The PDK used here is IHP SG13G2 with a modified .lib file: the timing, capacitance and power values were changed, while the .lef, .gds and wire RC files are unchanged. All results below are for the modified .lib, and differ from what the original PDK gives.

## src/rtl/envase_parametrizado_if.sv

```systemverilog
// Bundle of the bottling-station operator/sensor inputs and the
// actuator/status/counter outputs.
//   master : drives start, garrafa, sensor_de_nivel, cq_valido, cq_ok,
//            add_estoque; observes everything else
//   slave  : the station controller itself
interface envase_parametrizado_if #(
  parameter int unsigned W = 8
);
  logic         start;
  logic         garrafa;
  logic         sensor_de_nivel;
  logic         cq_valido;
  logic         cq_ok;
  logic         add_estoque;

  logic         motor;
  logic         ev;
  logic         ve;
  logic         descarte;
  logic         estaemcq;
  logic         disp;
  logic         alarme;
  logic         falha;
  logic         lote_pronto;
  logic [W-1:0] rolhas_estoque;
  logic [W-1:0] rolhas_linha;
  logic [W-1:0] garrafas;
  logic [W-1:0] lotes;

  modport master (
    output start, garrafa, sensor_de_nivel, cq_valido, cq_ok, add_estoque,
    input  motor, ev, ve, descarte, estaemcq, disp, alarme, falha,
           lote_pronto, rolhas_estoque, rolhas_linha, garrafas, lotes
  );

  modport slave (
    input  start, garrafa, sensor_de_nivel, cq_valido, cq_ok, add_estoque,
    output motor, ev, ve, descarte, estaemcq, disp, alarme, falha,
           lote_pronto, rolhas_estoque, rolhas_linha, garrafas, lotes
  );
endinterface

```

## src/rtl/envase_parametrizado.sv

```systemverilog
// Parametrised bottling-station controller: line sequencer (transport,
// fill, seal, quality check, discard), cork stock/line dispenser and
// bottle/batch counters.
// Ports:
//   clk   : system clock, rising edge
//   reset : synchronous, active-low
//   bus   : envase_parametrizado_if.slave (sensor/operator inputs,
//           Moore actuator outputs, status flags, W-bit counters)
module envase_parametrizado #(
  parameter int unsigned W            = 8,
  parameter int unsigned LOTE         = 12,
  parameter int unsigned MAX_LOTES    = 10,
  parameter int unsigned LINHA_CAP    = 5,
  parameter int unsigned ESTQ_INICIAL = 20,
  parameter int unsigned RECARGA      = 10,
  parameter int unsigned TIMEOUT      = 16
) (
  input  logic                   clk,
  input  logic                   reset,
  envase_parametrizado_if.slave  bus
);

  localparam int unsigned TW = $clog2(TIMEOUT);

  typedef enum logic [3:0] {
    PARADO,
    TRANSPORTE,
    ENCHENDO,
    AGUARDA_ROLHA,
    VEDANDO,
    CQ,
    DESCARTE,
    CONTANDO,
    FALHA
  } estado_t;

  estado_t        r_estado;
  estado_t        w_prox;
  logic [TW-1:0]  r_timer;
  logic [W-1:0]   r_estoque;
  logic [W-1:0]   r_linha;
  logic [W-1:0]   r_garrafas;
  logic [W-1:0]   r_lotes;

  logic           w_disp;
  logic           w_selo;
  logic           w_conta;
  logic           w_fim_lote;
  logic [W:0]     w_soma;
  logic [W-1:0]   w_estoque_prox;
  logic [W-1:0]   w_linha_prox;

  // Dispenser runs regardless of the sequencer, but is held off in reset.
  assign w_disp     = reset && (r_linha < W'(LINHA_CAP)) && (r_estoque != '0);
  assign w_selo     = (r_estado == VEDANDO) && (r_linha != '0);
  assign w_conta    = (r_estado == CONTANDO);
  assign w_fim_lote = w_conta && (r_garrafas == W'(LOTE - 1));

  // One extra bit catches overflow of stock + restock (RECARGA < 2^W).
  assign w_soma = {1'b0, r_estoque} + (W+1)'(RECARGA) - (W+1)'(w_disp);

  always_comb begin
    w_estoque_prox = r_estoque;
    if (bus.add_estoque) begin
      w_estoque_prox = w_soma[W] ? '1 : w_soma[W-1:0];
    end else if (w_disp) begin
      w_estoque_prox = r_estoque - W'(1);
    end
  end

  // A cork entering and a cork leaving in the same cycle cancel out.
  always_comb begin
    w_linha_prox = r_linha;
    if (w_disp && !w_selo) begin
      w_linha_prox = r_linha + W'(1);
    end else if (w_selo && !w_disp) begin
      w_linha_prox = r_linha - W'(1);
    end
  end

  always_comb begin
    w_prox = r_estado;
    case (r_estado)
      PARADO:        if (bus.start) w_prox = TRANSPORTE;
      TRANSPORTE: begin
        if (!bus.start)       w_prox = PARADO;
        else if (bus.garrafa) w_prox = ENCHENDO;
      end
      ENCHENDO: begin
        // Level sensor wins over a timeout landing on the same cycle.
        if (bus.sensor_de_nivel)
          w_prox = (r_linha != '0) ? VEDANDO : AGUARDA_ROLHA;
        else if (r_timer == TW'(TIMEOUT - 1))
          w_prox = FALHA;
      end
      AGUARDA_ROLHA: if (r_linha != '0) w_prox = VEDANDO;
      VEDANDO:       w_prox = CQ;
      CQ:            if (bus.cq_valido) w_prox = bus.cq_ok ? CONTANDO : DESCARTE;
      DESCARTE:      w_prox = TRANSPORTE;
      CONTANDO:      w_prox = TRANSPORTE;
      FALHA:         if (!bus.start) w_prox = PARADO;
      default:       w_prox = PARADO;
    endcase
  end

  always_ff @(posedge clk) begin
    if (!reset) begin
      r_estado   <= PARADO;
      r_timer    <= '0;
      r_estoque  <= W'(ESTQ_INICIAL);
      r_linha    <= '0;
      r_garrafas <= '0;
      r_lotes    <= '0;
    end else begin
      r_estado  <= w_prox;
      r_timer   <= (r_estado == ENCHENDO) ? r_timer + TW'(1) : '0;
      r_estoque <= w_estoque_prox;
      r_linha   <= w_linha_prox;
      if (w_conta) begin
        if (w_fim_lote) begin
          r_garrafas <= '0;
          r_lotes    <= (r_lotes == W'(MAX_LOTES - 1)) ? '0 : r_lotes + W'(1);
        end else begin
          r_garrafas <= r_garrafas + W'(1);
        end
      end
    end
  end

  assign bus.motor          = (r_estado == TRANSPORTE);
  assign bus.ev             = (r_estado == ENCHENDO);
  assign bus.ve             = (r_estado == VEDANDO);
  assign bus.descarte       = (r_estado == DESCARTE);
  assign bus.estaemcq       = (r_estado == CQ);
  assign bus.falha          = (r_estado == FALHA);
  assign bus.alarme         = (r_estado == AGUARDA_ROLHA) && (r_estoque == '0);
  assign bus.disp           = w_disp;
  assign bus.lote_pronto    = w_fim_lote;
  assign bus.rolhas_estoque = r_estoque;
  assign bus.rolhas_linha   = r_linha;
  assign bus.garrafas       = r_garrafas;
  assign bus.lotes          = r_lotes;

endmodule

```

## src/flat_wrapper.sv

```systemverilog
// flat-port wrapper written by rule: the top's interface ports become plain ports
module envase_parametrizado_flat 
#(
  parameter int unsigned W            = 8,
  parameter int unsigned LOTE         = 12,
  parameter int unsigned MAX_LOTES    = 10,
  parameter int unsigned LINHA_CAP    = 5,
  parameter int unsigned ESTQ_INICIAL = 20,
  parameter int unsigned RECARGA      = 10,
  parameter int unsigned TIMEOUT      = 16
)
  (clk, reset, bus_start, bus_garrafa, bus_sensor_de_nivel, bus_cq_valido, bus_cq_ok, bus_add_estoque, bus_motor, bus_ev, bus_ve, bus_descarte, bus_estaemcq, bus_disp, bus_alarme, bus_falha, bus_lote_pronto, bus_rolhas_estoque, bus_rolhas_linha, bus_garrafas, bus_lotes);
  envase_parametrizado_if #(.W(W)) bus_i ();
  input  logic clk;
  input  logic reset;
  input wire logic [$bits(bus_i.start)-1:0] bus_start;
  input wire logic [$bits(bus_i.garrafa)-1:0] bus_garrafa;
  input wire logic [$bits(bus_i.sensor_de_nivel)-1:0] bus_sensor_de_nivel;
  input wire logic [$bits(bus_i.cq_valido)-1:0] bus_cq_valido;
  input wire logic [$bits(bus_i.cq_ok)-1:0] bus_cq_ok;
  input wire logic [$bits(bus_i.add_estoque)-1:0] bus_add_estoque;
  output wire logic [$bits(bus_i.motor)-1:0] bus_motor;
  output wire logic [$bits(bus_i.ev)-1:0] bus_ev;
  output wire logic [$bits(bus_i.ve)-1:0] bus_ve;
  output wire logic [$bits(bus_i.descarte)-1:0] bus_descarte;
  output wire logic [$bits(bus_i.estaemcq)-1:0] bus_estaemcq;
  output wire logic [$bits(bus_i.disp)-1:0] bus_disp;
  output wire logic [$bits(bus_i.alarme)-1:0] bus_alarme;
  output wire logic [$bits(bus_i.falha)-1:0] bus_falha;
  output wire logic [$bits(bus_i.lote_pronto)-1:0] bus_lote_pronto;
  output wire logic [$bits(bus_i.rolhas_estoque)-1:0] bus_rolhas_estoque;
  output wire logic [$bits(bus_i.rolhas_linha)-1:0] bus_rolhas_linha;
  output wire logic [$bits(bus_i.garrafas)-1:0] bus_garrafas;
  output wire logic [$bits(bus_i.lotes)-1:0] bus_lotes;
  assign bus_i.start = bus_start;
  assign bus_i.garrafa = bus_garrafa;
  assign bus_i.sensor_de_nivel = bus_sensor_de_nivel;
  assign bus_i.cq_valido = bus_cq_valido;
  assign bus_i.cq_ok = bus_cq_ok;
  assign bus_i.add_estoque = bus_add_estoque;
  assign bus_motor = bus_i.motor;
  assign bus_ev = bus_i.ev;
  assign bus_ve = bus_i.ve;
  assign bus_descarte = bus_i.descarte;
  assign bus_estaemcq = bus_i.estaemcq;
  assign bus_disp = bus_i.disp;
  assign bus_alarme = bus_i.alarme;
  assign bus_falha = bus_i.falha;
  assign bus_lote_pronto = bus_i.lote_pronto;
  assign bus_rolhas_estoque = bus_i.rolhas_estoque;
  assign bus_rolhas_linha = bus_i.rolhas_linha;
  assign bus_garrafas = bus_i.garrafas;
  assign bus_lotes = bus_i.lotes;
  envase_parametrizado #(.W(W), .LOTE(LOTE), .MAX_LOTES(MAX_LOTES), .LINHA_CAP(LINHA_CAP), .ESTQ_INICIAL(ESTQ_INICIAL), .RECARGA(RECARGA), .TIMEOUT(TIMEOUT)) u_core (.clk(clk), .reset(reset), .bus(bus_i));
endmodule
```

## config.mk

```make
export PLATFORM = ihp-sg13g2
export DESIGN_NAME = envase_parametrizado_flat
export DESIGN_NICKNAME = d
export VERILOG_FILES = /design/src/rtl/envase_parametrizado_if.sv /design/src/rtl/envase_parametrizado.sv /design/src/flat_wrapper.sv
export SDC_FILE = /design/constraint.sdc
export NUM_CORES = 1
export LEC_CHECK = 0
export BUFFER_PORTS_ARGS = -buffer_cell sg13g2_buf_2
export CAP_MARGIN = 10
export CORE_UTILIZATION = 50
export CTS_CLUSTER_SIZE = 6
export DETAILED_ROUTE_END_ITERATION = 8
export GPL_TIMING_DRIVEN = 1
export HOLD_SLACK_MARGIN = 0.15
export LIB_FILES = /design/modified/sg13g2_stdcell_typ_1p20V_25C.lib
export PLACE_DENSITY_LB_ADDON = 0.1
export SYNTH_ARGS = -nofsm -noshare
export SYNTH_HDL_FRONTEND = slang
export SYNTH_SLANG_ARGS = --single-unit
```

## constraint.sdc

```tcl
create_clock -name clk -period 1.2 [get_ports clk]
set_clock_uncertainty 0.1 [all_clocks]
set_input_delay 0.36 -clock clk [delete_from_list [all_inputs] [get_ports clk]]
set_output_delay 0.36 -clock clk [all_outputs]
set_load 0.01 [all_outputs]
```

## ihp-sg13g2_excerpts/config.mk

```make
# Some lines of ihp-sg13g2/config.mk
# The design's config.mk overrides what is set with ?=.
export DONT_USE_CELLS += \
sg13g2_lgcp_1 \
sg13g2_sighold \
sg13g2_slgcp_1 \
sg13g2_dfrbp_2
export MIN_ROUTING_LAYER    ?= Metal2
export MAX_ROUTING_LAYER    ?= Metal5
```

## ihp-sg13g2_excerpts/tech.lef

```lef
# Some lines of ihp-sg13g2/lef/sg13g2_tech.lef
LAYER Metal1
  TYPE ROUTING ;
  DIRECTION HORIZONTAL ;
  PITCH 0.42 ;
  WIDTH 0.16 ;
END Metal1
LAYER Metal2
  TYPE ROUTING ;
  DIRECTION VERTICAL ;
  PITCH 0.48 ;
  WIDTH 0.20 ;
END Metal2
LAYER Metal3
  TYPE ROUTING ;
  DIRECTION HORIZONTAL ;
  PITCH 0.42 ;
  WIDTH 0.20 ;
END Metal3
LAYER Metal4
  TYPE ROUTING ;
  DIRECTION VERTICAL ;
  PITCH 0.48 ;
  WIDTH 0.20 ;
END Metal4
LAYER Metal5
  TYPE ROUTING ;
  DIRECTION HORIZONTAL ;
  PITCH 0.42 ;
  WIDTH 0.20 ;
END Metal5
# Some lines of ihp-sg13g2/lef/sg13g2_stdcell.lef
SITE CoreSite
  CLASS CORE ;
  SIZE 0.48 BY 3.78 ;
END CoreSite
```

## ihp-sg13g2_excerpts/setRC.tcl

```tcl
# Some lines of ihp-sg13g2/setRC.tcl
# Resistance in kohm and capacitance in pF, per um of wire. Final timing uses extracted values instead.
set_layer_rc -layer Metal2 -resistance 2.53519E-03 -capacitance 1.69121E-04
set_layer_rc -layer Metal3 -resistance 1.54329E-03 -capacitance 1.82832E-04
set_layer_rc -layer Metal4 -resistance 6.31424E-04 -capacitance 1.66454E-04
set_layer_rc -layer Metal5 -resistance 6.84051E-04 -capacitance 8.57431E-05
set_wire_rc -signal -resistance 2.07259E-03 -capacitance 1.73072E-04
set_wire_rc -clock -resistance 2.48603E-03 -capacitance 1.44812E-04
```

## ihp-sg13g2_excerpts/modified/cells.lib

```liberty
/* Modified .lib (not the original IHP SG13G2 values) */
/* Excerpt of the modified library that the flow read. It holds, for a selection of cell families,
   the type with the most total area after synthesis of the first run. It also covers part of the
   worst setup path after synthesis of the first run. Delay tables are given for some arcs of that
   path, cut to the rows and columns near its slews and loads. Further tables are examples, with
   their first few index points only. Other cells, attributes and tables are omitted. */
/* /design/modified/sg13g2_stdcell_typ_1p20V_25C.lib (modified) */
library (sg13g2_stdcell_typ_1p20V_25C) {
  delay_model : table_lookup;
  capacitive_load_unit (1,pf);
  leakage_power_unit : "1pW";
  time_unit : "1ns";
  voltage_unit : "1V";
  input_threshold_pct_fall : 50;
  input_threshold_pct_rise : 50;
  nom_voltage : 1.2;
  output_threshold_pct_fall : 50;
  output_threshold_pct_rise : 50;
  slew_lower_threshold_pct_fall : 20;
  slew_lower_threshold_pct_rise : 20;
  slew_upper_threshold_pct_fall : 80;
  slew_upper_threshold_pct_rise : 80;
  power_lut_template (POWER_7x7ds1) {
    variable_1 : input_transition_time;
    variable_2 : total_output_net_capacitance;
  }
  lu_table_template (TIMING_DELAY_7x7ds1) {
    variable_1 : input_net_transition;
    variable_2 : total_output_net_capacitance;
  }
  power_lut_template (passive_POWER_7x1ds1) {
    variable_1 : input_transition_time;
  }
  cell (sg13g2_a21oi_1) {
    area : 9.072;
    cell_leakage_power : 93.8711;
    pin (Y) {
      direction : "output";
      function : "!((A1*A2)+B1)";
      timing () {
        related_pin : "A1";
        timing_sense : negative_unate;
        timing_type : combinational;
        cell_rise (TIMING_DELAY_7x7ds1) {
          index_1 ("0.0186, 0.0966, 0.174");
          index_2 ("0.001, 0.0234, 0.039");
          values ( \
            "0.0309607, 0.117944, 0.177366", \
            "0.0479475, 0.139367, 0.199069", \
            "0.0572462, 0.157378, 0.21784" \
          );
        }
      }
      internal_power () {
        related_pin : "B1";
        rise_power (POWER_7x7ds1) {
          index_1 ("0.0186, 0.0966, 0.174");
          index_2 ("0.001, 0.0234");
          values ( \
            "0.00306464, 0.00367611", \
            "0.00298341, 0.00333601", \
            "0.00319386, 0.0032314" \
          );
        }
      }
    }
    pin (A1) {
      direction : "input";
      capacitance : 0.00295364;
    }
    pin (A2) {
      direction : "input";
      capacitance : 0.0029885;
    }
    pin (B1) {
      direction : "input";
      capacitance : 0.00282072;
    }
  }
  cell (sg13g2_and2_1) {
    area : 9.072;
    cell_leakage_power : 86.6943;
    pin (X) {
      direction : "output";
      function : "(A*B)";
      timing () {
        related_pin : "B";
        timing_sense : positive_unate;
        timing_type : combinational;
        cell_rise (TIMING_DELAY_7x7ds1) {
          index_1 ("0.0186, 0.0966");
          index_2 ("0.001, 0.0234, 0.039");
          values ( \
            "0.0467705, 0.0922066, 0.120976", \
            "0.0671761, 0.113133, 0.14194" \
          );
        }
      }
    }
    pin (A) {
      direction : "input";
      capacitance : 0.00305107;
    }
    pin (B) {
      direction : "input";
      capacitance : 0.00304334;
    }
  }
  cell (sg13g2_and4_1) {
    area : 14.5152;
    pin (X) {
      direction : "output";
      function : "(A*B*C*D)";
      timing () {
        related_pin : "B";
        timing_sense : positive_unate;
        timing_type : combinational;
        cell_rise (TIMING_DELAY_7x7ds1) {
          index_1 ("0.0186, 0.0966, 0.174");
          index_2 ("0.001, 0.0234");
          values ( \
            "0.0842048, 0.139126", \
            "0.10365, 0.15876", \
            "0.11917, 0.175243" \
          );
        }
      }
    }
    pin (A) {
      direction : "input";
      capacitance : 0.00284372;
    }
    pin (B) {
      direction : "input";
      capacitance : 0.00299495;
    }
    pin (C) {
      direction : "input";
      capacitance : 0.00298943;
    }
    pin (D) {
      direction : "input";
      capacitance : 0.00299898;
    }
  }
  cell (sg13g2_buf_1) {
    area : 7.2576;
    cell_leakage_power : 98.1821;
    pin (X) {
      direction : "output";
      function : "A";
    }
    pin (A) {
      direction : "input";
      capacitance : 0.00276134;
    }
  }
  cell (sg13g2_buf_2) {
    area : 9.072;
    pin (X) {
      direction : "output";
      function : "A";
      timing () {
        related_pin : "A";
        timing_sense : positive_unate;
        timing_type : combinational;
        cell_rise (TIMING_DELAY_7x7ds1) {
          index_1 ("0.0186, 0.0966");
          index_2 ("0.001, 0.0468");
          values ( \
            "0.058311, 0.13125", \
            "0.0972487, 0.171312" \
          );
        }
      }
    }
    pin (A) {
      direction : "input";
      capacitance : 0.0031955;
    }
  }
  cell (sg13g2_dfrbpq_1) {
    area : 48.9888;
    cell_leakage_power : 530.937;
    pin (Q) {
      direction : "output";
      function : "IQ";
      timing () {
        related_pin : "CLK";
        timing_sense : non_unate;
        timing_type : rising_edge;
        cell_rise (TIMING_DELAY_7x7ds1) {
          index_1 ("0.0186, 0.0966, 0.174");
          index_2 ("0.001, 0.0234, 0.039");
          values ( \
            "0.106292, 0.150658, 0.180113", \
            "0.13184, 0.176597, 0.206131", \
            "0.149295, 0.19397, 0.223496" \
          );
        }
      }
    }
    pin (CLK) {
      direction : "input";
      capacitance : 0.00310204;
      internal_power () {
        rise_power (passive_POWER_7x1ds1) {
          index_1 ("0.0186, 0.0966, 0.174");
          values ( \
            "0.0177853, 0.0171634, 0.0172059" \
          );
        }
      }
    }
    pin (D) {
      direction : "input";
      capacitance : 0.00158997;
    }
    pin (RESET_B) {
      direction : "input";
      capacitance : 0.00569706;
    }
    ff (IQ,IQN) {
      clear : "RESET_B'";
      clocked_on : "CLK";
      next_state : "D";
    }
  }
  cell (sg13g2_inv_1) {
    area : 5.4432;
    cell_leakage_power : 39.692;
    pin (Y) {
      direction : "output";
      function : "!(A)";
      timing () {
        related_pin : "A";
        timing_sense : negative_unate;
        timing_type : combinational;
        cell_rise (TIMING_DELAY_7x7ds1) {
          index_1 ("0.0186, 0.0966, 0.174");
          index_2 ("0.001, 0.0234");
          values ( \
            "0.0127501, 0.0526361", \
            "0.0246967, 0.078975", \
            "0.0306648, 0.0998386" \
          );
        }
      }
    }
    pin (A) {
      direction : "input";
      capacitance : 0.00375636;
    }
  }
  cell (sg13g2_mux2_1) {
    area : 18.144;
    cell_leakage_power : 302.997;
    pin (X) {
      direction : "output";
      function : "(!S*A0)+(S*A1)";
      timing () {
        related_pin : "A0";
        timing_sense : positive_unate;
        timing_type : combinational;
        cell_rise (TIMING_DELAY_7x7ds1) {
          index_1 ("0.0186, 0.0966, 0.174");
          index_2 ("0.001, 0.0234");
          values ( \
            "0.0645429, 0.122237", \
            "0.0935559, 0.151521", \
            "0.113299, 0.171994" \
          );
        }
      }
    }
    pin (A0) {
      direction : "input";
      capacitance : 0.00241908;
    }
    pin (A1) {
      direction : "input";
      capacitance : 0.00250961;
    }
    pin (S) {
      direction : "input";
      capacitance : 0.00439377;
    }
  }
  cell (sg13g2_nand4_1) {
    area : 10.8864;
    cell_leakage_power : 119.959;
    pin (Y) {
      direction : "output";
      function : "!(A*B*C*D)";
      timing () {
        related_pin : "A";
        timing_sense : negative_unate;
        timing_type : combinational;
        cell_rise (TIMING_DELAY_7x7ds1) {
          index_1 ("0.0186, 0.0966, 0.174");
          index_2 ("0.001, 0.0234");
          values ( \
            "0.0248015, 0.0825847", \
            "0.047798, 0.121938", \
            "0.0592152, 0.15332" \
          );
        }
      }
    }
    pin (A) {
      direction : "input";
      capacitance : 0.00267006;
    }
    pin (B) {
      direction : "input";
      capacitance : 0.00279962;
    }
    pin (C) {
      direction : "input";
      capacitance : 0.00281704;
    }
    pin (D) {
      direction : "input";
      capacitance : 0.00278939;
    }
  }
  cell (sg13g2_nor2_1) {
    area : 7.2576;
    cell_leakage_power : 61.3634;
    pin (Y) {
      direction : "output";
      function : "!(A+B)";
      timing () {
        related_pin : "A";
        timing_sense : negative_unate;
        timing_type : combinational;
        cell_rise (TIMING_DELAY_7x7ds1) {
          index_1 ("0.0186, 0.0966, 0.174");
          index_2 ("0.001, 0.0234");
          values ( \
            "0.0369142, 0.152167", \
            "0.0577373, 0.179555", \
            "0.0690518, 0.203452" \
          );
        }
      }
      internal_power () {
        related_pin : "B";
        rise_power (POWER_7x7ds1) {
          index_1 ("0.0186, 0.0966, 0.174");
          index_2 ("0.001, 0.0234");
          values ( \
            "0.0033279, 0.00395035", \
            "0.00320362, 0.00357298", \
            "0.00343319, 0.00354003" \
          );
        }
      }
    }
    pin (A) {
      direction : "input";
      capacitance : 0.00301027;
    }
    pin (B) {
      direction : "input";
      capacitance : 0.00288987;
    }
  }
  cell (sg13g2_o21ai_1) {
    area : 9.072;
    cell_leakage_power : 146.902;
    pin (Y) {
      direction : "output";
      function : "!((A1+A2)*B1)";
      timing () {
        related_pin : "A1";
        timing_sense : negative_unate;
        timing_type : combinational;
        cell_rise (TIMING_DELAY_7x7ds1) {
          index_1 ("0.0186, 0.0966");
          index_2 ("0.001, 0.0234");
          values ( \
            "0.0374312, 0.125231", \
            "0.053395, 0.143378" \
          );
        }
      }
    }
    pin (A1) {
      direction : "input";
      capacitance : 0.00380985;
    }
    pin (A2) {
      direction : "input";
      capacitance : 0.00377488;
    }
    pin (B1) {
      direction : "input";
      capacitance : 0.00362688;
    }
  }
  cell (sg13g2_or3_1) {
    area : 12.7008;
    cell_leakage_power : 104.854;
    pin (X) {
      direction : "output";
      function : "(A+B+C)";
      timing () {
        related_pin : "A";
        timing_sense : positive_unate;
        timing_type : combinational;
        cell_rise (TIMING_DELAY_7x7ds1) {
          index_1 ("0.0186, 0.0966");
          index_2 ("0.001, 0.0234");
          values ( \
            "0.0561641, 0.115011", \
            "0.0917345, 0.150925" \
          );
        }
      }
    }
    pin (A) {
      direction : "input";
      capacitance : 0.00262017;
    }
    pin (B) {
      direction : "input";
      capacitance : 0.00255291;
    }
    pin (C) {
      direction : "input";
      capacitance : 0.00242711;
    }
  }
  cell (sg13g2_tiehi) {
    area : 7.2576;
    cell_leakage_power : 52.2595;
    pin (L_HI) {
      direction : "output";
      function : "1";
    }
  }
  cell (sg13g2_xnor2_1) {
    area : 14.5152;
    cell_leakage_power : 225.93;
    pin (Y) {
      direction : "output";
      function : "!(A^B)";
      timing () {
        related_pin : "A";
        timing_sense : non_unate;
        timing_type : combinational;
        cell_rise (TIMING_DELAY_7x7ds1) {
          index_1 ("0.0186, 0.0966");
          index_2 ("0.001, 0.0234");
          values ( \
            "0.0527642, 0.180823", \
            "0.0794797, 0.212026" \
          );
        }
      }
    }
    pin (A) {
      direction : "input";
      capacitance : 0.00483474;
    }
    pin (B) {
      direction : "input";
      capacitance : 0.00437595;
    }
  }
}
```

The following results are with the modified .lib, not the original.
**Cells and area after synthesis of the first run, for the excerpt's cell types**

Instances and area:

| cell | number | total area (um^2) |
|---|---|---|
| dfrbpq_1 | 40 | 1959.6 |
| nor2_1 | 40 | 290.3 |
| a21oi_1 | 27 | 244.9 |
| nand4_1 | 17 | 185.1 |
| o21ai_1 | 18 | 163.3 |
| xnor2_1 | 11 | 159.7 |
| and2_1 | 16 | 145.2 |
| and4_1 | 7 | 101.6 |
| inv_1 | 15 | 81.6 |
| mux2_1 | 4 | 72.6 |
| or3_1 | 4 | 50.8 |
| buf_1 | 6 | 43.5 |
| buf_2 | 2 | 18.1 |
| tiehi | 1 | 7.3 |
| types not in the excerpt (17) | 100 | 1070.3 |
| all cells | 308 | 4593.9 |

**Worst setup path after synthesis of the first run, arc by arc**

No wires, ideal clock.

- Path type: in2out
- Input arrival: 0.3600 ns

Arc by arc:

| cell | pins | edge in and out | input slew (ns) | load capacitance (pF) | arc delay (ns) |
|---|---|---|---|---|---|
| and4_1 | B->X | rise->rise | 0.0000 | 0.0150 | 0.1137 |
| buf_2 | A->X | rise->rise | 0.0562 | 0.0297 | 0.1232 |
| and2_1 | B->X | rise->rise | 0.0745 | 0.0121 | 0.0841 |

- Arrival: 0.6810 ns
- Required time: 0.7400 ns
- Path slack: 0.0590 ns

The following results are with the modified .lib, not the original.
==> impl_metrics.json, run 1 <==
{
  "r2r_setup_slack_ns": -0.05,
  "drt_iter0_drc": 192,
  "violations": "setup timing",
  "p_leak_nw": 166,
  "core_area_um2": 8670,
  "worstMarginPinSlew_ns": 0.231,
  "post-place-ws_ns": -0.0371,
  "pwr-share-clk_pct": 10.7,
  "reg2reg_depth": 11,
  "grt_overflow": 0,
  "max_slew_margin_pct": 90.8,
  "clkTransAtPathRegs_ns": 0.05,
  "multi_input_comb_area_um2": 2590,
  "cts_buffers": 9,
  "synth-main-ff-cell": "dfrbpq_1",
  "maxCapViolations": 0,
  "grt_pass1_vias": 2661,
  "cts_root_buf": "buf_4",
  "fillers": 405,
  "gp_congestion": 0.507,
  "intPower_mw": 4.51,
  "power_switching_mw": 1.23,
  "report.final.slew_viol_count": 0,
  "setup_slack_ns": -0.123,
  "rsz0062_at_grt": "yes",
  "n_tap_cell": 0,
  "synth_top_area_cell": "dfrbpq_1",
  "wl_per_cell_um": 20.9,
  "grt_pass1_wl_um": 15900,
  "synth_cell_type_count": 31,
  "switching_share_pct": 21.5,
  "finalNetCount": 497,
  "worstSetupPathType": "reg -> out",
  "antenna_found_initial": 0,
  "ys_seq_area_share_pct": 42.7,
  "min_period_ns": 1.32,
  "initial_core_util_pct": 53.0,
  "port_buffers": 48,
  "r2r-start": "u_core.r_estado[2]",
  "fin_crit_sh_pct": 110,
  "reg2reg_to": "u_core.bus.lotes[0]",
  "cp-end-kind": "primary output",
  "power_density_nw_per_um2": 897,
  "dpl.hpwl_um": 7450,
  "drc": 0,
  "die_y_um": 131,
  "hold_viol": 0,
  "clock_latency_ns": 0.25,
  "fp.dieW_um": 131,
  "first_pass_iters": 4,
  "cts_tree": "done",
  "yosysWarningCount": 1,
  "syn_inst": 308,
  "cp.required_ns": 0.74,
  "n_antenna_cell": 0,
  "synth_top_area_share_pct": 42.7,
  "drive_gt1_share_pct": 22.6,
  "synthTopCellsByArea": "dfrbpq_1 43%, nor2_1 6.3%, a21oi_1 5.3%",
  "synth_area_um2": 4590,
  "cts_num_sinks": 40,
  "viasPerCell": 5.75,
  "cp_max_fo": 4,
  "fmax_mhz": 756,
  "min_to": "u_core.r_timer[1]",
  "areaGrowthSynthToFinish_pct": 39.3,
  "cp-start-kind": "flip-flop",
  "drt_wl_total_um": 10200,
  "finalSetupViolations": 11,
  "cp.arrival_ns": 0.86,
  "hold_path_depth": 2,
  "grt_start_max_net_pins": 9,
  "ant_nets": 0,
  "p_comb_share_pct": 31.5,
  "fin_area_um2": 6400,
  "placed_area_um2": 5620,
  "fanout_violations": 0,
  "hp-class": "reg -> reg",
  "dieArea_um2": 17100,
  "num_io_pins": 49,
  "cts-htree-levels": 3,
  "core.rowCount": 24,
  "route.vias.total": 2800,
  "ir_worst_vdd_v": 0.00674,
  "hold_start": "u_core.r_timer[1]",
  "ctsLongestPathBuffers": 2,
  "grt_util_all_layers_pct": 8.03,
  "final-seq-area_um2": 1970,
  "seqPwrFrac_pct": 57.9,
  "avgSynthCellArea_um2": 14.9,
  "ys_ff_latch": 40,
  "status": "finished, violations left"
}
cells by family (layout without fill, tap and decap cells):
group,count (synthesis),after routing,synth area share (%)
AO/OA/AOI/OAI,61,61,13.5
XOR/XNOR,17,17,5.37
other,1,40,0.158
multiplexers,4,4,1.58
flip-flops,40,40,42.7
AND/OR/NAND/NOR,162,162,33.7
buffers and inverters,23,163,3.12
cells in the final DEF, fill, tap and decap left out, types with 13 or more instances in the layout:
master,instances
and2_1,15
dfrbpq_1,33
nand4_1,17
tiehi,40
nand3_1,13
buf_1,66
a21oi_1,26
o21ai_1,18
nor2_1,36
buf_2,56
inv_1,14
cells in the mapped netlist, types with 2 or more instances:
master	number
dfrbpq_1	40
nor2_1	40
a21oi_1	27
o21ai_1	18
nand4_1	17
and2_1	16
inv_1	15
nand2_1	14
nand2b_1	13
nand3_1	13
nor3_1	11
xnor2_1	11
nor4_1	10
a221oi_1	8
and4_1	7
buf_1	6
xor2_1	6
or2_1	5
a21o_1	4
a22oi_1	4
mux2_1	4
or3_1	4
nor4_2	3
or4_1	3
and3_1	2
buf_2	2
through the flow:
step                      utilization, %  cells  hold slack [ns]  setup TNS (ns)  power [mW]
final                               73.9    487            0.158          -0.609        5.74
after global routing                73.9    487            0.172           -1.93        5.98
after global placement              64.9    431            0.101        -0.00240        4.76
after floorplan                        -    347           0.0890               0        4.29
after detailed placement            64.9    431            0.107         -0.0525        4.78
after CTS                           70.4    465            0.156          -0.571        5.54
registers in the layout, summed over array words and instances, names as in the netlist:
| name | count |
|---|---|
| u_core.bus.garrafas | 8 |
| u_core.r_estado | 4 |
| u_core.bus.rolhas_linha | 8 |
| u_core.bus.rolhas_estoque | 8 |
| u_core.r_timer | 4 |
| u_core.bus.lotes | 8 |
worst max path at each step:
stage,from,to
floorplan,reset,bus_disp
global placement,reset,u_core.bus.rolhas_estoque[2]
detailed placement,reset,u_core.bus.rolhas_estoque[2]
CTS,u_core.bus.rolhas_estoque[3],bus_disp
global route,u_core.bus.rolhas_estoque[1],bus_disp
finish,u_core.bus.rolhas_estoque[1],bus_disp
what timing repair did:
| action | CTS | global route |
|---|---|---|
| resized for setup | 20 | 27 |
| hold endpoints to repair | 5 | 1 |
| hold buffers | 5 | 1 |
| endpoints found under the setup margin | 9 | 27 |
| setup buffers | 20 | 26 |
| pin swaps | 12 | 19 |
routing by layer:
layer   track usage, %  vias to the layer above  wire length (µm)
Metal3            11.5                      106              4130
Metal4           0.246                        2               590
Metal5               0                        -                 2
Metal1               -                     1467                 -
Metal2            21.8                     1225              5450
cell type report:
| type | count | area share (%) |
|---|---|---|
| multi-input combinational | 244 | 40.4 |
| tie | 40 | 4.54 |
| inverter | 15 | 1.30 |
| sequential | 40 | 30.8 |
| timing repair buffer | 139 | 20.9 |
| clock buffer | 9 | 2.04 |
critical path, stage by stage (launching register included):
cell and delay [ns]:
dfrbpq_2 0.13, nor4_2 0.23, nand2_2 0.10, and2_1 0.07, buf_2 0.08
power groups by stage:
stage / Sequential [mW] / Combinational [mW] / Clock [mW]
floorplan: 3.39 / 0.905 / 0
global placement: 3.35 / 1.41 / 0
detailed placement: 3.35 / 1.43 / 0
CTS: 3.33 / 1.58 / 0.630
global route: 3.33 / 1.96 / 0.685
finish: 3.32 / 1.81 / 0.614
Power figures use the tool's default switching activity.
==> inputs of run 2 (changes only) <==
--- a/config.mk
+++ b/config.mk
@@ -13,6 +13,7 @@
 export GPL_TIMING_DRIVEN = 1
 export HOLD_SLACK_MARGIN = 0.15
 export LIB_FILES = /design/modified/sg13g2_stdcell_typ_1p20V_25C.lib
+export MAX_ROUTING_LAYER = Metal4
 export PLACE_DENSITY_LB_ADDON = 0.1
 export SYNTH_ARGS = -nofsm -noshare
 export SYNTH_HDL_FRONTEND = slang
==> constraint.sdc (replaced) <==
create_clock -name clk -period 1.2 [get_ports clk]
set_clock_uncertainty 0.1 [all_clocks]
set_input_delay 0.06 -clock clk [delete_from_list [all_inputs] [get_ports clk]]
set_output_delay 0.06 -clock clk [all_outputs]
set_load 0.01 [all_outputs]
The following results are with the modified .lib, not the original.
==> run 2 against run 1 <==
The run now ends clean. Die area is the same. Final area shrank 8.3%. Sequential share of layout area is 2.6 points higher. Hold slack got worse by 0.0061 ns. Non-clock buffer count down 43. Critical path type unchanged.
==> impl_metrics.json, run 2 (synthesized netlist as in run 1, its figures left out) <==
{
  "grt_pass1_wl_um": 15600,
  "finalSetupViolations": 0,
  "min_period_ns": 1.10,
  "route.vias.total": 2627,
  "n_tap_cell": 0,
  "worst_hold_slack_ns": 0.152,
  "worstSetupPathType": "reg -> out",
  "rsz0062_at_grt": "no",
  "ant_nets": 0,
  "r2r_setup_slack_ns": 0.1,
  "final_cell_mix": "50 x buf_2, 40 x dfrbpq_1, 40 x tiehi, 39 x nor2_1, 33 x buf_1",
  "post-route-util_pct": 67.7,
  "dpl.hpwl_um": 7060,
  "cts-htree-levels": 3,
  "grt_util_all_layers_pct": 10.8,
  "setup_tns_ns": 0,
  "finalNetCount": 454,
  "cts_buffers": 9,
  "fp.dieW_um": 131,
  "cts_tree": "done",
  "n_antenna_cell": 0,
  "grt_start_max_net_pins": 9,
  "dieArea_um2": 17100,
  "fillers": 464,
  "hp-class": "reg -> reg",
  "initial_core_util_pct": 53.0,
  "ctsLongestPathBuffers": 2,
  "fmax_mhz": 905,
  "hold_start": "u_core.bus.rolhas_linha[7]",
  "cp.required_ns": 1.04,
  "clkTransAtPathRegs_ns": 0.05,
  "cp.arrival_ns": 0.94,
  "drc": 0,
  "worstSetupStartpoint": "u_core.bus.rolhas_linha[3]",
  "port_buffers": 48,
  "ir_worst_vdd_v": 0.00969,
  "cp-start-kind": "flip-flop",
  "grt_overflow": 0,
  "first_pass_iters": 4,
  "max_slew_margin_pct": 90.3,
  "r2r-start": "u_core.bus.rolhas_estoque[1]",
  "areaGrowthSynthToFinish_pct": 27.8,
  "drt_iter0_drc": 216,
  "drive_gt1_share_pct": 15.8,
  "core_area_um2": 8670,
  "grt_pass1_vias": 2612,
  "clock_latency_ns": 0.25,
  "status": "complete, no violations",
  "p_leak_nw": 182,
  "antenna_found_initial": 0,
  "drt_wl_total_um": 9500,
  "hold_viol": 0,
  "maxCapViolations": 0,
  "worstMarginPinSlew_ns": 0.244,
  "power_density_nw_per_um2": 911,
  "route.metal3.wl_um": 3890,
  "num_io_pins": 49,
  "fin_crit_sh_pct": 92.1,
  "wl_metal4_um": 282,
  "cp_max_fo": 8,
  "fanout_violations": 0,
  "wl_metal2_um": 5330,
  "final_common_cell": "buf_2",
  "core.rowCount": 24,
  "cts_root_buf": "buf_4",
  "finalPower_mw": 5.35,
  "report.final.slew_viol_count": 0,
  "gp_congestion": 0.627,
  "cts_num_sinks": 40,
  "cp-end-kind": "primary output",
  "die_y_um": 131,
  "wl_per_cell_um": 21.4,
  "viasPerCell": 5.92
}
-- run 2: changes by cell type in the layout (fill, tap and decap cells not counted), sizes merged --
cell         before  now
buf             142   92
dlygate4sd3       6   13
-- run 2: layout make-up --
type,instances,area (µm²),area share (%)
Clock buffer,9,131,2.23
Timing Repair Buffer,96,905,15.4
Sequential cell,40,1960,33.4
Tie cell,40,290,4.95
Inverter,15,81.6,1.39
Multi-Input combinational cell,244,2500,42.6
-- run 2: path summary, 6_finish.rpt --
check / cells past startpoint / end
max: 4 / bus_disp
min: 2 / u_core.bus.rolhas_linha[7]
max reg2reg: 6 / u_core.bus.rolhas_estoque[6]
min reg2reg: 2 / u_core.bus.rolhas_linha[7]
-- run 2: metal layers --
layer	vias up	GRT usage (%)	share of wire (%)
Metal4	0	0.0821	3.0
Metal3	58	11.3	41
Metal1	1383	-	-
Metal2	1186	20.8	56
Metal5	-	-	0
-- run 2: stage by stage --
step | cell area [µm²] | std cells | setup WS (ns)
after floorplan | 4880 | 347 | 0.109
after global placement | 5470 | 417 | 0.0462
after detailed placement | 5470 | 417 | 0.0739
after CTS | 5820 | 440 | 0.00577
after global routing | 5870 | 444 | 0.00425
final | 5870 | 444 | 0.0951
-- run 2: critical path, stage by stage, from the launching register on --
cell	delay, ns
dfrbpq_1	0.15
nor4_2	0.19
and4_2	0.19
and2_1	0.08
buf_2	0.09
-- run 2: timing repair --
| action | CTS | global route |
|---|---|---|
| hold buffers | 13 | 0 |
| resized for setup | 0 | 6 |
| pin swaps | 2 | 4 |
| endpoints found under the setup margin | 2 | 6 |
| setup buffers | 1 | 5 |
| endpoints found under the hold margin | 22 | 0 |
-- run 2: power by group --
group	internal, mW	switching (mW)
Combinational	0.718	0.689
Sequential	3.21	0.115
Clock	0.292	0.325
Total	4.22	1.13
==> inputs of run 3 (changes only) <==
--- a/config.mk
+++ b/config.mk
@@ -14,7 +14,7 @@
 export HOLD_SLACK_MARGIN = 0.15
 export LIB_FILES = /design/modified/sg13g2_stdcell_typ_1p20V_25C.lib
 export MAX_ROUTING_LAYER = Metal4
-export PLACE_DENSITY_LB_ADDON = 0.1
+export PLACE_DENSITY = 0.83
 export SYNTH_ARGS = -nofsm -noshare
 export SYNTH_HDL_FRONTEND = slang
 export SYNTH_SLANG_ARGS = --single-unit
The following results are with the modified .lib, not the original.
==> run 3 against run 2 <==
Final area grew 1.5%. Final cell count up 2.5%. Utilization rose by 1.0 points. Worst setup slack worse by 0.039 ns. Sequential power about the same. First-iteration DRC count shrank 17%. Wire length up 5.2%. Count of clock-buffer cells in the layout did not move.
==> impl_metrics.json, run 3 (synthesized netlist as in run 1, its figures left out) <==
{
  "worstSetupStartpoint": "u_core.bus.rolhas_linha[4]",
  "final_cell_mix": "56 x buf_2, 40 x tiehi, 39 x nor2_1, 39 x dfrbpq_1, 37 x buf_1",
  "antenna_found_initial": 0,
  "areaGrowthSynthToFinish_pct": 29.7,
  "cts-htree-levels": 3,
  "route.metal3.wl_um": 4040,
  "finalSetupViolations": 0,
  "multi_input_comb_area_um2": 2490,
  "pwr-share-clk_pct": 11.3,
  "fin_area_um2": 5960,
  "cts_root_buf": "buf_4",
  "port_buffers": 48,
  "slowest_delay_ns": 0.15,
  "first_pass_iters": 4,
  "min_period_ns": 1.14,
  "fp.dieW_um": 131,
  "n_tap_cell": 0,
  "ctsLongestPathBuffers": 2,
  "clock_latency_ns": 0.25,
  "drt_wl_total_um": 10000,
  "num_io_pins": 49,
  "worstSetupPathType": "reg -> reg",
  "post-route-util_pct": 68.7,
  "drive_gt1_share_pct": 16.5,
  "cts_tree": "done",
  "crit_top_cell": "mux2_1",
  "grt_overflow": 0,
  "cp_max_fo": 5,
  "fmax_mhz": 874,
  "final_common_cell": "buf_2",
  "crit_chain": "nor4_2 -> buf_2 -> nand4_1 -> a221oi_1 -> mux2_1 -> mux2_1",
  "fillers": 439,
  "wl_metal2_um": 5300,
  "core.rowCount": 24,
  "cp-start-kind": "flip-flop",
  "placed_area_um2": 5500,
  "report.final.slew_viol_count": 0,
  "fanout_violations": 0,
  "grt_pass1_vias": 2594,
  "die_y_um": 131,
  "intPower_mw": 4.25,
  "cts_buffers": 9,
  "r2r-start": "u_core.bus.rolhas_linha[4]",
  "hold_start": "u_core.bus.rolhas_linha[7]",
  "drt_iter0_drc": 180,
  "switching_share_pct": 21.5,
  "p_leak_nw": 181,
  "hp-class": "reg -> reg",
  "core_area_um2": 8670,
  "clkTransAtPathRegs_ns": 0.05,
  "fin_crit_sh_pct": 95.4,
  "hold_viol": 0,
  "cp-end-kind": "flip-flop",
  "slowest_stage": "dfrbpq_1",
  "dieArea_um2": 17100,
  "dpl.hpwl_um": 7250,
  "grt_start_max_net_pins": 9,
  "post-place-ws_ns": 0.0693,
  "setup_slack_ns": 0.0558,
  "ir_worst_vdd_v": 0.00759,
  "initial_core_util_pct": 53.0,
  "gp_congestion": 0.605,
  "finalNetCount": 465,
  "max_slew_margin_pct": 90.1,
  "status": "complete, no violations",
  "p_comb_share_pct": 27.3,
  "power_density_nw_per_um2": 908,
  "final-seq-area_um2": 1960,
  "power_switching_mw": 1.16,
  "viasPerCell": 6.06,
  "wl_per_cell_um": 22.0,
  "grt_pass1_wl_um": 15800,
  "seqPwrFrac_pct": 61.4,
  "drc": 0,
  "cp.required_ns": 1.27,
  "cp.arrival_ns": 1.22,
  "cts_num_sinks": 40,
  "grt_util_all_layers_pct": 11.1,
  "route.vias.total": 2756,
  "n_antenna_cell": 0,
  "wl_metal4_um": 658,
  "worstMarginPinSlew_ns": 0.249,
  "maxCapViolations": 0,
  "ant_nets": 0
}
[run 3: cell count changes in the layout (fill, tap and decap cells not counted), sizes merged]
cell and delta:
buf +11
[run 3: repair_timing]
item / in CTS / in global routing
gates resized for setup: 1 / 8
pin swaps: 2 / 7
setup buffers: 1 / 12
hold buffers: 13 / 0
endpoints found under the hold margin: 22 / 0
endpoints found under the setup margin: 1 / 9
[run 3: cell type report]
class / count / area share, %
Multi-Input combinational cell: 244 / 41.8
Tie cell: 40 / 4.87
Timing Repair Buffer: 107 / 16.8
Clock buffer: 9 / 2.19
Inverter: 15 / 1.37
Sequential cell: 40 / 32.9
[run 3: stage by stage]
| step | total power [mW] | TNS [ns] | instances | hold slack [ns] |
|---|---|---|---|---|
| floorplan | 4.29 | 0 | 347 | 0.0521 |
| global placement | 4.69 | 0 | 421 | 0.103 |
| detailed placement | 4.72 | 0 | 421 | 0.109 |
| CTS | 5.35 | 0 | 444 | 0.158 |
| global route | 5.62 | -0.0434 | 455 | 0.178 |
| finish | 5.41 | 0 | 455 | 0.160 |
[run 3: critical path, delay by kind of cell (launching register included)]
family / cells / cell delay (ns)
compound gates: 1 / 0.15
buf+inv: 1 / 0.13
flops: 1 / 0.15
mux: 2 / 0.25
simple gates: 2 / 0.29
[run 3: power by group through the flow]
stage                     clock network, mW  registers, mW  logic, mW
after global placement                    0           3.35       1.34
after floorplan                           0           3.39      0.905
after CTS                             0.632           3.32       1.40
after global routing                  0.683           3.34       1.60
final                                 0.610           3.32       1.48
after detailed placement                  0           3.36       1.36
[run 3: path summary, 6_finish.rpt]
kind         slack, ns  cells after the start                         end
max reg2reg       0.06                      6  u_core.bus.rolhas_linha[1]
min               0.16                      2  u_core.bus.rolhas_linha[7]
max               0.06                      6  u_core.bus.rolhas_linha[1]
min reg2reg       0.16                      2  u_core.bus.rolhas_linha[7]
[run 3: routing by layer]
| layer | vias to the layer above | global-route usage, % | share of wire [%] |
|---|---|---|---|
| Metal5 | - | - | 0 |
| Metal4 | 0 | 0.383 | 6.6 |
| Metal3 | 129 | 11.1 | 40 |
| Metal2 | 1223 | 21.8 | 53 |
| Metal1 | 1404 | - | - |
